$ cat src/rtl/utopia_rx_cell_arbiter.sv
// Round-robin arbiter sharing one cell-forwarding datapath among NumRx Utopia Rx ports.
// Latency: grant registered 1 cycle after an eligible request is sampled; one GAP cycle after each cell.
// Backpressure: src_valid_i/fwd_ready_i low stalls the byte sequence indefinitely, with no other effect.
module utopia_rx_cell_arbiter #(
    parameter int NumRx     = 4,
    parameter int CellBytes = 53,
    parameter int CntW      = 16,
    localparam int IdW      = (NumRx > 1) ? $clog2(NumRx) : 1
) (
    input  logic             clk_i,
    input  logic             rst_i,
    input  logic [NumRx-1:0] req_i,
    input  logic [NumRx-1:0] port_en_i,
    input  logic             src_valid_i,
    input  logic             fwd_ready_i,
    output logic [NumRx-1:0] grant_o,
    output logic [IdW-1:0]   grant_id_o,
    output logic             busy_o,
    output logic             byte_take_o,
    output logic             sop_o,
    output logic             eop_o,
    output logic             abort_o,
    output logic [CntW-1:0]  cell_cnt_o,
    output logic [CntW-1:0]  abort_cnt_o
);

    localparam int IxW = (CellBytes > 1) ? $clog2(CellBytes) : 1;

    typedef enum logic [1:0] {
        IDLE = 2'd0,
        XFER = 2'd1,
        GAP  = 2'd2
    } state_e;

    state_e           state_q, state_d;
    logic [NumRx-1:0] grant_q, grant_d;
    logic [IdW-1:0]   grant_id_q, grant_id_d;
    logic [IdW-1:0]   rr_q, rr_d;
    logic [IxW-1:0]   idx_q, idx_d;
    logic [CntW-1:0]  cell_cnt_q, cell_cnt_d;
    logic [CntW-1:0]  abort_cnt_q, abort_cnt_d;

    logic [NumRx-1:0] eligible;
    logic             pick_vld;
    logic [IdW-1:0]   pick_id;
    logic [IdW:0]     pick_sum;
    logic [IdW-1:0]   rr_next;
    logic             in_xfer;
    logic             take;
    logic             last_byte;
    logic             cell_done;
    logic             src_lost;
    logic             cut_short;

    assign eligible  = req_i & port_en_i;
    assign in_xfer   = (state_q == XFER);
    assign take      = src_valid_i & fwd_ready_i & in_xfer;
    assign last_byte = (idx_q == IxW'(CellBytes - 1));
    assign cell_done = take & last_byte;
    // The granted source vanishing (request withdrawn or port disabled) ends the cell early,
    // unless this very cycle carries the final byte.
    assign src_lost  = ~req_i[grant_id_q] | ~port_en_i[grant_id_q];
    assign cut_short = in_xfer & src_lost & ~cell_done;
    assign rr_next   = (grant_id_q == IdW'(NumRx - 1)) ? '0 : grant_id_q + 1'b1;

    // Find the first eligible port at or above the round-robin pointer, wrapping around.
    always_comb begin
        pick_vld = 1'b0;
        pick_id  = '0;
        pick_sum = '0;
        for (int i = 0; i < NumRx; i++) begin
            pick_sum = {1'b0, rr_q} + (IdW + 1)'(i);
            if (pick_sum >= (IdW + 1)'(NumRx)) begin
                pick_sum = pick_sum - (IdW + 1)'(NumRx);
            end
            if (!pick_vld && eligible[pick_sum[IdW-1:0]]) begin
                pick_vld = 1'b1;
                pick_id  = pick_sum[IdW-1:0];
            end
        end
    end

    // Next-state logic: grant selection, byte sequencing, completion/abort bookkeeping.
    always_comb begin
        state_d     = state_q;
        grant_d     = grant_q;
        grant_id_d  = grant_id_q;
        rr_d        = rr_q;
        idx_d       = idx_q;
        cell_cnt_d  = cell_cnt_q;
        abort_cnt_d = abort_cnt_q;
        case (state_q)
            IDLE: begin
                if (pick_vld) begin
                    grant_d          = '0;
                    grant_d[pick_id] = 1'b1;
                    grant_id_d       = pick_id;
                    idx_d            = '0;
                    state_d          = XFER;
                end
            end
            XFER: begin
                if (cell_done) begin
                    cell_cnt_d = (cell_cnt_q == '1) ? cell_cnt_q : cell_cnt_q + 1'b1;
                    rr_d       = rr_next;
                    idx_d      = '0;
                    grant_d    = '0;
                    state_d    = GAP;
                end else if (cut_short) begin
                    abort_cnt_d = (abort_cnt_q == '1) ? abort_cnt_q : abort_cnt_q + 1'b1;
                    rr_d        = rr_next;
                    idx_d       = '0;
                    grant_d     = '0;
                    state_d     = GAP;
                end else if (take) begin
                    idx_d = idx_q + 1'b1;
                end
            end
            GAP: begin
                state_d = IDLE;
            end
            default: begin
                state_d = IDLE;
                grant_d = '0;
            end
        endcase
    end

    // State register; reset mid-cell silently drops the transfer.
    always_ff @(posedge clk_i) begin
        if (rst_i) begin
            state_q     <= IDLE;
            grant_q     <= '0;
            grant_id_q  <= '0;
            rr_q        <= '0;
            idx_q       <= '0;
            cell_cnt_q  <= '0;
            abort_cnt_q <= '0;
        end else begin
            state_q     <= state_d;
            grant_q     <= grant_d;
            grant_id_q  <= grant_id_d;
            rr_q        <= rr_d;
            idx_q       <= idx_d;
            cell_cnt_q  <= cell_cnt_d;
            abort_cnt_q <= abort_cnt_d;
        end
    end

    assign grant_o     = grant_q;
    assign grant_id_o  = grant_id_q;
    assign busy_o      = in_xfer;
    assign byte_take_o = take;
    assign sop_o       = take & (idx_q == '0);
    assign eop_o       = cell_done;
    assign abort_o     = cut_short;
    assign cell_cnt_o  = cell_cnt_q;
    assign abort_cnt_o = abort_cnt_q;

endmodule

$ cat config.mk
export PLATFORM = asap7
export DESIGN_NAME = utopia_rx_cell_arbiter
export DESIGN_NICKNAME = d
export VERILOG_FILES = /design/src/rtl/utopia_rx_cell_arbiter.sv
export SDC_FILE = /design/constraint.sdc
export NUM_CORES = 1
export LEC_CHECK = 0
export CAP_MARGIN = 20
export CORE_ASPECT_RATIO = 0.75
export CORE_MARGIN = 2
export CORE_UTILIZATION = 54
export CORNER = TC
export CTS_BUF_LIST = BUFx8_ASAP7_75t_R
export DETAILED_ROUTE_END_ITERATION = 12
export DONT_BUFFER_PORTS = 1
export PLACE_DENSITY = 0.83
export SLEW_MARGIN = 15
export SYNTH_ARGS = -nofsm -noshare
export SYNTH_HDL_FRONTEND = slang
export SYNTH_SLANG_ARGS = --single-unit
$ cat constraint.sdc
# times in ps, capacitances in fF
create_clock -name clk_i -period 312 [get_ports clk_i]
set_clock_uncertainty 20 [all_clocks]
set_input_delay 31.2 -clock clk_i [delete_from_list [all_inputs] [get_ports clk_i]]
set_output_delay 31.2 -clock clk_i [all_outputs]
set_load 2 [all_outputs]
==> summary.md, run 1 <==
| Metric | Value |
|---|---|
| Vias in the first global route | 2,657 |
| Crit-path max cell delay | around 55 ps |
| PortBufs | 0 |
| Worst path cell trace | AND3x1, AND4x2, AO221x2, BUFx3, INVx1 |
| Max-slew violation count | 0 |
| Gr usage total | 6.24% |
| CTS Buf Count | 5 |
| Synthesized area per cell | between 0.1 and 0.15 um2 |
| Max Cap Viol | 0 |
| Tcrit/Tclk final | 99.3% |
| Initial Util | between 50% and 60% |
| First-pass GRT wire length | 1260 um |
| Area of the multi-input gates | 20.3 um2 |
| Post-DRT Antenna Nets | 0 |
| Core area | 66.7 um2 |
| Power after layout | 0.444 mW |
| HPWL after detailed placement | 630 um |
| Total grt overflow | 0 |
| Routability cong. | 0.552 |
| R2R cell count | 7 |
| Asr flop ratio synth | 0% |
| Share of layout cells above drive strength 1 | between 30% and 40% |
| Crit. End Element | primary output |
| DR pass1 iterations | 4 |
| Total routed wirelength | 778 um |
| Synth cell count leaders | INVx1 (50), DFFHQNx1 (48), AND3x1 (26), OR3x1 (20), NAND2x1 (19) |
| Power density over cell area | 10,100 nW/um2 |
| Fmax | 3230 MHz |
| Final Critical Period | 310 ps |
| Hold slack | 1.43 ps |
| Chip height | about 11 um |
| Filler instances | 359 |
| Sequential Power Share | 47.0% |
| Total I/O pin count | 55 |
| Via count | approximately 2,900 |
| R2R Path End | abort_cnt_o[12] |
| Library cell with the largest summed area after synthesis | DFFHQNx1 |
| CP Class | reg2out |
| Data required, critical path | between 200 and 300 ps |
| Residual DRC | 0 |
| Sink Count | 48 |
| Outcome | completed |
| CTS H-Tree Depth | 2 |
| Hold EP | grant_o[0] |
| Register-to-register setup slack | 3 ps |
| Hold_sp | port_en_i[3] |
| DR iter-0 viols | 46 |
| TritonCTS clock tree | built |
| Layout area overhead | 18.1% |
| Hold Crit Depth | 4 |
| Worst-Margin Slew | 108 ps |
| Psw | 0.130 mW |
| Maximum VDD drop | ~3.2 mV |
| Wire per inst | 1.93 um |
| Post-route worst setup slack | 2.12 ps |
| Vias/cell | 7.10 |
| RR Startpoint | grant_id_o[1] |
| Final Net Count | around 360 |
| Share of the synthesized area in the top cell type | around 38% |
| Syn nets | 308 |
| Dominant synthesized flop cell | DFFHQNx1 |
| Dpl ws | 0.948 ps |
| # setup viols final | 0 |
| Pleak | 43.7 nW |
| Comb power frac | 25.0% |
| Final Hold Fails | 0 |
| Die X | between 10 and 15 um |
| Setup_tns | 0 ps |
| Yosys warning count | 1 |
| CP max-delay cell | DFFHQNx1 |
| CP arrival | 259 ps |
| Clock share of power | 28.0% |
| N_diodes | 0 |
| Rel. slew slack | 66.2% |
| Tightest Hold Check Type | in2reg |
| Seq/Total Area, Yosys | 37.5% |
| Pin count of the biggest net entering global routing | 26 |
| Sequential cell area | 14.0 um2 |
| Switching share of power | 29.2% |
| Most common cell in the netlist | INVx1 |
| Critical Path Fanout Max | 7 |
| RSZ-0062 raised after global routing | true |
| Clk slew on worst S/H paths | about 17 ps |
| Yosys cell types | 39 |
| Worst setup SP type | register |
| Full die area | around 150 um2 |
| Fin area | ~44 um2 |
| Yosys reg bits | 48 |
| Synth area leaders | DFFHQNx1 (38%), AND3x1 (6.1%), INVx1 (5.9%), OAI21x1 (5.6%), OR3x1 (4.7%) |
| Post-DP Area | 42.3 um2 |
| Mapped Area | 37.3 um2 |
| Worst skew pair latency | 49 ps |
| CTS Buffer Depth | 2 |
| Synth Instances | 296 |
| Internal power | 0.315 mW |
| # rows | 26 |
| DR WL M3 | 358 um |
| M2 WL | a little under 300 um |
| Root buf cell | BUFx8 |
| M4 Wirelength | just over 90 um |
==> worst max-delay path, delay by kind of cell, from the launching register on <==
kind                   cells  cell delay [ps]
buffers and inverters      2               40
and+or+nand+nor            2               69
AOI/OAI and AO/OA          1               44
DFF                        1               55
==> state kept, by name (all words and copies together) (netlist names) <==
signal,flops
abort_cnt_o,16
cell_cnt_o,16
idx_q,6
grant_o,4
grant_id_o,2
rr_q,2
state_q,2
==> worst max-delay path by stage <==
stage | from | endpoint | slack (ps) | depth (start not counted)
2_1_floorplan | abort_cnt_o[4] | abort_cnt_o[11] | 0.2 | 7
3_3_place_gp | grant_id_o[1] | abort_cnt_o[7] | 5 | 6
3_5_place_dp | grant_id_o[1] | abort_cnt_o[6] | 0.9 | 6
4_1_cts | grant_id_o[1] | abort_o | 1 | 5
5_1_grt | grant_id_o[1] | abort_cnt_o[11] | -6 | 7
6_report | idx_q[3] | abort_o | 2 | 5
==> area by class of cell <==
class	instances	share of cell area (%)
clock buffers	6	2.38
repair buffers	55	10.9
inverters	52	5.23
clock inverters	2	0.199
multi-input cells	188	46.0
flip-flops and latches	48	31.8
well taps	52	3.44
==> metrics by stage <==
step                      util [%]  std cells
after global placement        63.3        388
after detailed placement      63.3        388
final                         66.0        403
after floorplan                  -        296
after global routing          66.0        403
after CTS                     65.8        402
==> power groups by stage <==
| stage | registers [mW] | clock network, mW | logic, mW |
|---|---|---|---|
| after floorplan | 0.216 | 0 | 0.0843 |
| after global placement | 0.215 | 0 | 0.104 |
| after detailed placement | 0.215 | 0 | 0.106 |
| after CTS | 0.209 | 0.125 | 0.110 |
| after global routing | 0.209 | 0.131 | 0.117 |
| final | 0.209 | 0.124 | 0.111 |
==> placed cells by master, fill, tap and decap left out, types with 3 or more instances in the layout <==
cell type	instances
OR3x1	20
OR4x1	9
OA211x2	10
OR4x2	3
DFFHQNx1	48
AND3x1	26
AOI21x1	6
AND2x2	16
OAI21x1	18
NAND2x1	18
BUFx2	4
OR2x2	8
BUFx3	50
OR5x1	6
NOR2x1	4
XNOR2x2	7
OAI22x1	3
BUFx8	6
AO22x1	3
AO21x1	5
INVx1	52
==> routing by layer <==
| metal | up-vias | GRT usage, % | part of all wire (%) |
|---|---|---|---|
| M1 | 1129 | - | - |
| M2 | 1531 | 14.1 | 37 |
| M3 | 166 | 11.8 | 46 |
| M4 | 36 | 2.90 | 12 |
| M5 | 0 | 1.60 | 4.6 |
| M6 | 0 | 0 | 0 |
| M7 | - | 0 | 0 |
==> timing repair <==
item / in CTS / in global routing
pin swaps: 2 / 4
gates cloned: 0 / 0
endpoints found under the setup margin: 1 / 6
endpoints found under the hold margin: 10 / 0
hold buffers: 4 / 0
resized for setup: 1 / 1
setup buffers: 2 / 1
==> kinds of logic (layout without fill, tap and decap cells) <==
family | after synthesis | count (layout) | share of synthesized area [%]
AOI/OAI and AO/OA | 59 | 59 | 20.3
xor gates and xnor gates | 8 | 8 | 3.44
buffers and inverters | 60 | 115 | 8.33
and+or+nand+nor | 121 | 121 | 30.4
DFF | 48 | 48 | 37.5
No activity file was read; power rests on OpenSTA's default activity.
==> run 2: changes to the inputs <==
--- a/config.mk
+++ b/config.mk
@@ -6,7 +6,7 @@
 export NUM_CORES = 1
 export LEC_CHECK = 0
 export CAP_MARGIN = 20
-export CORE_ASPECT_RATIO = 0.75
+export CORE_ASPECT_RATIO = 1.75
 export CORE_MARGIN = 2
 export CORE_UTILIZATION = 54
 export CORNER = TC
==> summary.md, run 2 (synthesized netlist as in run 1, its figures left out) <==
| Metric | Value |
|---|---|
| Final Net Count | 369 (was 362) |
| Gr usage total | 6.15% (was 6.24%) |
| Outcome | completed (unchanged) |
| Rel. slew slack | 66.2% (about the same) |
| Maximum VDD drop | 3.71 mV (was 3.16 mV) |
| Full die area | 154 um2 (was 152 um2) |
| Worst-Margin Slew | 108 ps (about the same) |
| Post-DP Area | 43.7 um2 (was 42.3 um2) |
| First-pass GRT wire length | 1250 um (was 1260 um) |
| Total routed wirelength | 805 um (was 778 um) |
| Power after layout | 0.462 mW (was 0.444 mW) |
| Root buf cell | BUFx8 (unchanged) |
| M4 Wirelength | 71 um (was 92 um) |
| # rows | 40 (was 26) |
| Max Cap Viol | 0 (unchanged) |
| Internal power | 0.332 mW (was 0.315 mW) |
| Pleak | 45.4 nW (was 43.7 nW) |
| Layout area overhead | 22.5% (was 18.1%) |
| Crit. End Element | register (was primary output) |
| Vias in the first global route | 2,717 (was 2,657) |
| Setup_tns | 0 ps (unchanged) |
| Commonest non-fill, non-tap cells in the layout | BUFx3 (56), INVx1 (50), DFFHQNx1 (48) (was INVx1 (52), BUFx3 (50), DFFHQNx1 (48)) |
| CTS H-Tree Depth | 2 (unchanged) |
| Final Critical Period | 308 ps (was 310 ps) |
| Chip height | 15.0 um (was 11.2 um) |
| Fmax | 3250 MHz (was 3230 MHz) |
| CP arrival | 325 ps (was 259 ps) |
| Residual DRC | 0 (unchanged) |
| Sequential Power Share | 45.0% (was 47.0%) |
| TritonCTS clock tree | built (unchanged) |
| # setup viols final | 0 (unchanged) |
| Routability cong. | 0.555 (was 0.552) |
| DR pass1 iterations | 3 (was 4) |
| Switching share of power | 28.1% (was 29.2%) |
| Commonest non-fill, non-tap cell in the layout | BUFx3 (was INVx1) |
| Die X | 10.3 um (was 13.6 um) |
| Via count | 2,834 (was 2,862) |
| Post-DRT Antenna Nets | 0 (unchanged) |
| CTS Buffer Depth | 2 (unchanged) |
| N_diodes | 0 (unchanged) |
| CP Class | reg2reg (was reg2out) |
| DR WL M3 | 454 um (was 358 um) |
| Max-slew violation count | 0 (unchanged) |
| Wire per inst | 1.84 um (was 1.93 um) |
| Worst setup SP type | register (unchanged) |
| Tcrit/Tclk final | 98.6% (was 99.3%) |
| HPWL after detailed placement | 651 um (was 630 um) |
| Fin area | 45.7 um2 (was 44.0 um2) |
| Comb power frac | 26.3% (was 25.0%) |
| Sink Count | 48 (unchanged) |
| Final core utilization | 68.1% (was 66.0%) |
| Tightest Hold Check Type | in2reg (unchanged) |
| Total grt overflow | 0 (unchanged) |
| Final Hold Fails | 0 (unchanged) |
| Filler instances | 366 (was 359) |
| Share of layout cells above drive strength 1 | 36.7% (was 34.8%) |
| Clk slew on worst S/H paths | 16 ps (was 17 ps) |
| DR top layer | M5 (unchanged) |
| RSZ-0062 raised after global routing | true (unchanged) |
| Core area | 67.1 um2 (was 66.7 um2) |
| Vias/cell | 6.49 (was 7.10) |
| Pin count of the biggest net entering global routing | 26 (unchanged) |
| Clock share of power | 28.6% (was 28.0%) |
| Critical Path Fanout Max | 9 (was 7) |
| Power density over cell area | 10,100 nW/um2 (about the same) |
| Initial Util | 55.6% (was 55.9%) |
| M2 WL | 255 um (was 290 um) |
| PortBufs | 0 (unchanged) |
| DR iter-0 viols | 71 (was 46) |
| Psw | 0.130 mW (about the same) |
| Data required, critical path | 329 ps (was 261 ps) |
| Worst skew pair latency | 49 ps (about the same) |
| Total I/O pin count | 55 (unchanged) |
| CTS Buf Count | 5 (unchanged) |
## run 2: cell count changes in the layout (fill, tap and decap cells not counted)
cell / before / now
INVx1: 52 / 50
BUFx2: 4 / 3
BUFx6f: 1 / 3
OR4x2: 3 / 4
OR4x1: 9 / 8
BUFx3: 50 / 56
BUFx8: 6 / 7
## run 2: power by group through the flow
stage                     clock network (mW)  registers, mW  logic, mW
after floorplan                            0          0.216     0.0843
after global placement                     0          0.214      0.115
after detailed placement                   0          0.214      0.117
after CTS                              0.134          0.208      0.119
after global routing                   0.139          0.208      0.127
final                                  0.132          0.208      0.122
## run 2: cell type report
class	count	area (um2)	share of cell area (%)
tap	80	2.33	5.11
inverter	52	2.30	5.04
clock buffer	7	1.22	2.68
multi-input combinational	188	20.3	44.4
sequential	48	14.0	30.6
timing repair buffer	62	5.55	12.2
## run 2: what timing repair did
| item | in CTS | in global routing |
|---|---|---|
| hold buffers | 3 | 0 |
| setup buffers | 0 | 4 |
| endpoints found under the setup margin | 9 | 9 |
| gates resized for setup | 1 | 3 |
| pin swaps | 1 | 7 |
| endpoints found under the hold margin | 9 | 0 |
## run 2: worst paths after layout
check	slack [ps]	start	end	cells past startpoint
worst max-delay path	4	grant_id_o[1]	abort_cnt_o[12]	7
worst min-delay path	2	port_en_i[3]	grant_o[1]	4
worst max register to register	4	grant_id_o[1]	abort_cnt_o[12]	7
worst min register to register	37	cell_cnt_o[2]	cell_cnt_o[2]	1
## run 2: layer usage
| layer | global-route usage (%) | vias up |
|---|---|---|
| M4 | 2.66 | 27 |
| M1 | - | 1142 |
| M5 | 1.86 | 0 |
| M6 | 0 | 0 |
| M2 | 10.1 | 1511 |
| M7 | 0 | - |
| M3 | 14.9 | 154 |
## run 2: critical path, stage by stage, from the launching register on
cell and delay (ps):
DFFHQNx1 65, AND3x1 27, AO211x2 26, AO221x2 47, OR4x1 48, BUFx3 25
OAI21x1 12, AND3x1 25
## run 2: metrics by stage
stage / cells / hold WS [ps] / setup WS [ps]
after floorplan: 296 / 34.3 / 0.188
after global placement: 423 / 7.27 / -6.33
after detailed placement: 423 / 7.29 / -14.6
after CTS: 433 / 0.907 / 0.358
after global routing: 437 / 2.23 / -3.18
final: 437 / 1.92 / 4.43
==> run 3: changes to the inputs <==
--- a/config.mk
+++ b/config.mk
@@ -8,12 +8,12 @@
 export CAP_MARGIN = 20
 export CORE_ASPECT_RATIO = 1.75
 export CORE_MARGIN = 2
-export CORE_UTILIZATION = 54
+export CORE_UTILIZATION = 55
 export CORNER = TC
 export CTS_BUF_LIST = BUFx8_ASAP7_75t_R
 export DETAILED_ROUTE_END_ITERATION = 12
 export DONT_BUFFER_PORTS = 1
-export PLACE_DENSITY = 0.83
+export PLACE_DENSITY = 0.85
 export SLEW_MARGIN = 15
 export SYNTH_ARGS = -nofsm -noshare
 export SYNTH_HDL_FRONTEND = slang
==> summary.md, run 3 (synthesized netlist as in run 1, its figures left out) <==
| Metric | Value |
|---|---|
| Max-slew violation count | 0 (unchanged) |
| DR iter-0 viols | 57 (was 71) |
| Worst path cell trace | OR5x1, OR4x1, NAND3x1, OR4x1, XNOR2x2, AND2x2 (was AND3x1, AO211x2, AO221x2, OR4x1, BUFx3, OAI21x1, AND3x1) |
| CTS H-Tree Depth | 2 (unchanged) |
| Share of layout cells above drive strength 1 | 35.9% (was 36.7%) |
| Total I/O pin count | 55 (unchanged) |
| Final core utilization | 70.4% (was 68.1%) |
| N_diodes | 0 (unchanged) |
| Worst-Margin Slew | 123 ps (was 108 ps) |
| Vias/cell | 6.63 (was 6.49) |
| M2 WL | 243 um (was 255 um) |
| RSZ-0062 raised after global routing | false (was true) |
| Commonest non-fill, non-tap cell in the layout | BUFx3 (unchanged) |
| Power density over cell area | 10,300 nW/um2 (was 10,100 nW/um2) |
| Area of the multi-input gates | 20.4 um2 (was 20.3 um2) |
| Comb power frac | 26.4% (was 26.3%) |
| Full die area | 152 um2 (was 154 um2) |
| Final Critical Period | 304 ps (was 308 ps) |
| Tightest Hold Check Type | in2reg (unchanged) |
| Crit-path max cell delay | 60 ps (was 65 ps) |
| CP arrival | 330 ps (was 325 ps) |
| Maximum VDD drop | 2.66 mV (was 3.71 mV) |
| CTS Buffer Depth | 2 (unchanged) |
| Worst skew pair latency | 49 ps (about the same) |
| Sequential Power Share | 44.5% (was 45.0%) |
| Most used cell, CP | OR4x1 (was AND3x1) |
| Vias in the first global route | 2,790 (was 2,717) |
| R2R Path End | cell_cnt_o[5] (was abort_cnt_o[12]) |
| CTS Buf Count | 5 (unchanged) |
| Data required, critical path | 337 ps (was 329 ps) |
| # rows | 39 (was 40) |
| Clock share of power | 29.1% (was 28.6%) |
| Pleak | 44.7 nW (was 45.4 nW) |
| Routability cong. | 0.568 (was 0.555) |
| Post-DRT Antenna Nets | 0 (unchanged) |
| Initial Util | 57.5% (was 55.6%) |
| Root buf cell | BUFx8 (unchanged) |
| Tcrit/Tclk final | 97.5% (was 98.6%) |
| HPWL after detailed placement | 651 um (about the same) |
| Fin area | 45.6 um2 (was 45.7 um2) |
| DR WL M3 | 462 um (was 454 um) |
| CP Class | reg2reg (unchanged) |
| Internal power | 0.334 mW (was 0.332 mW) |
| Sequential cell area | 14.0 um2 (unchanged) |
| Chip height | 14.9 um (was 15.0 um) |
| Final Net Count | 370 (was 369) |
| Psw | 0.134 mW (was 0.130 mW) |
| Outcome | completed (unchanged) |
| Hold EP | idx_q[0] (was grant_o[1]) |
| # setup viols final | 0 (unchanged) |
| Largest delay contributor family on the critical path | simple AND/OR/NAND/NOR gates (unchanged) |
| M4 Wirelength | 103 um (was 71 um) |
| Pin count of the biggest net entering global routing | 24 (was 26) |
| Crit. End Element | register (unchanged) |
| Post-DP Area | 43.4 um2 (was 43.7 um2) |
| Worst setup SP type | register (unchanged) |
| Crit path buffers/inverters | 0 (was 1) |
| Sink Count | 48 (unchanged) |
| Core area | 64.8 um2 (was 67.1 um2) |
| Gr usage total | 6.53% (was 6.15%) |
| Max Cap Viol | 0 (unchanged) |
| Total grt overflow | 0 (unchanged) |
| Total routed wirelength | 827 um (was 805 um) |
| Clk slew on worst S/H paths | 17 ps (was 16 ps) |
| Hold_sp | rst_i (was port_en_i[3]) |
| First-pass GRT wire length | 1290 um (was 1250 um) |
| Rel. slew slack | 61.6% (was 66.2%) |
| Via count | 2,896 (was 2,834) |
| Wire per inst | 1.89 um (was 1.84 um) |
| Layout area overhead | 22.4% (was 22.5%) |
| Hold Crit Depth | 3 (was 4) |
| Hold slack | 4.66 ps (was 1.92 ps) |
| TritonCTS clock tree | built (unchanged) |
| Switching share of power | 28.6% (was 28.1%) |
| Critical Path Fanout Max | 4 (was 9) |
| RR Startpoint | cell_cnt_o[10] (was grant_id_o[1]) |
| Residual DRC | 0 (unchanged) |
| DR pass1 iterations | 4 (was 3) |
| Filler instances | 337 (was 366) |
| R2R cell count | 6 (was 7) |
| CP max-delay cell | OR5x1 (was DFFHQNx1) |
| Commonest non-fill, non-tap cells in the layout | BUFx3 (55), INVx1 (50), DFFHQNx1 (48) (was BUFx3 (56), INVx1 (50), DFFHQNx1 (48)) |
| Die X | 10.2 um (was 10.3 um) |
| Final Hold Fails | 0 (unchanged) |
| Fmax | 3290 MHz (was 3250 MHz) |
| Register-to-register setup slack | 8 ps (was 4 ps) |
| PortBufs | 0 (unchanged) |
## run 3: power by group through the flow
| stage | combinational [mW] | clock, mW | sequential, mW |
|---|---|---|---|
| 2_1_floorplan | 0.0843 | 0 | 0.216 |
| 3_3_place_gp | 0.114 | 0 | 0.215 |
| 3_5_place_dp | 0.116 | 0 | 0.215 |
| 4_1_cts | 0.118 | 0.137 | 0.209 |
| 5_1_grt | 0.129 | 0.141 | 0.209 |
| 6_report | 0.124 | 0.136 | 0.209 |
## run 3: layout make-up
| type | instances | area share, % |
|---|---|---|
| clock buffer | 7 | 2.68 |
| clock inverter | 1 | 0.160 |
| inverter | 52 | 5.05 |
| multi-input combinational | 190 | 44.8 |
| sequential | 48 | 30.7 |
| tap | 78 | 4.99 |
| timing repair buffer | 61 | 11.7 |
## run 3: worst max path at each step
stage / end / cells after the start / from / slack, ps
floorplan: abort_cnt_o[11] / 7 / abort_cnt_o[4] / 0.2
global placement: abort_cnt_o[7] / 6 / grant_id_o[1] / -2
detailed placement: abort_cnt_o[8] / 6 / grant_id_o[1] / -10
CTS: abort_cnt_o[8] / 6 / grant_id_o[1] / 3
global route: abort_cnt_o[11] / 6 / abort_cnt_o[7] / 0.9
finish: cell_cnt_o[5] / 6 / cell_cnt_o[10] / 8
## run 3: metal layers
| layer | global-route usage (%) | part of all wire [%] | up-vias |
|---|---|---|---|
| M2 | 11.2 | 29 | 1542 |
| M1 | - | - | 1151 |
| M6 | 0 | 0 | 0 |
| M3 | 15.1 | 56 | 175 |
| M7 | 0 | 0 | - |
| M4 | 3.54 | 12 | 28 |
| M5 | 1.58 | 2.2 | 0 |
## run 3: timing repair
item	CTS	global route
hold endpoints to repair	10	0
gates resized for setup	1	0
setup buffers	0	3
pin swaps	1	3
gates cloned	0	2
hold buffers	5	0
setup endpoints to repair	7	6
## run 3: metrics by stage
step / cells / setup WS (ps) / setup TNS [ps] / power [mW]
finish: 437 / 7.80 / 0 / 0.469
CTS: 432 / 3.19 / 0 / 0.464
global route: 437 / 0.929 / 0 / 0.480
global placement: 419 / -2.42 / -8.71 / 0.329
detailed placement: 419 / -10.4 / -58.6 / 0.331
floorplan: 296 / 0.188 / 0 / 0.300
## run 3: worst min-delay path, stage by stage
cell	delay (ps)
BUFx2	13
BUFx2	28
AOI21x1	13
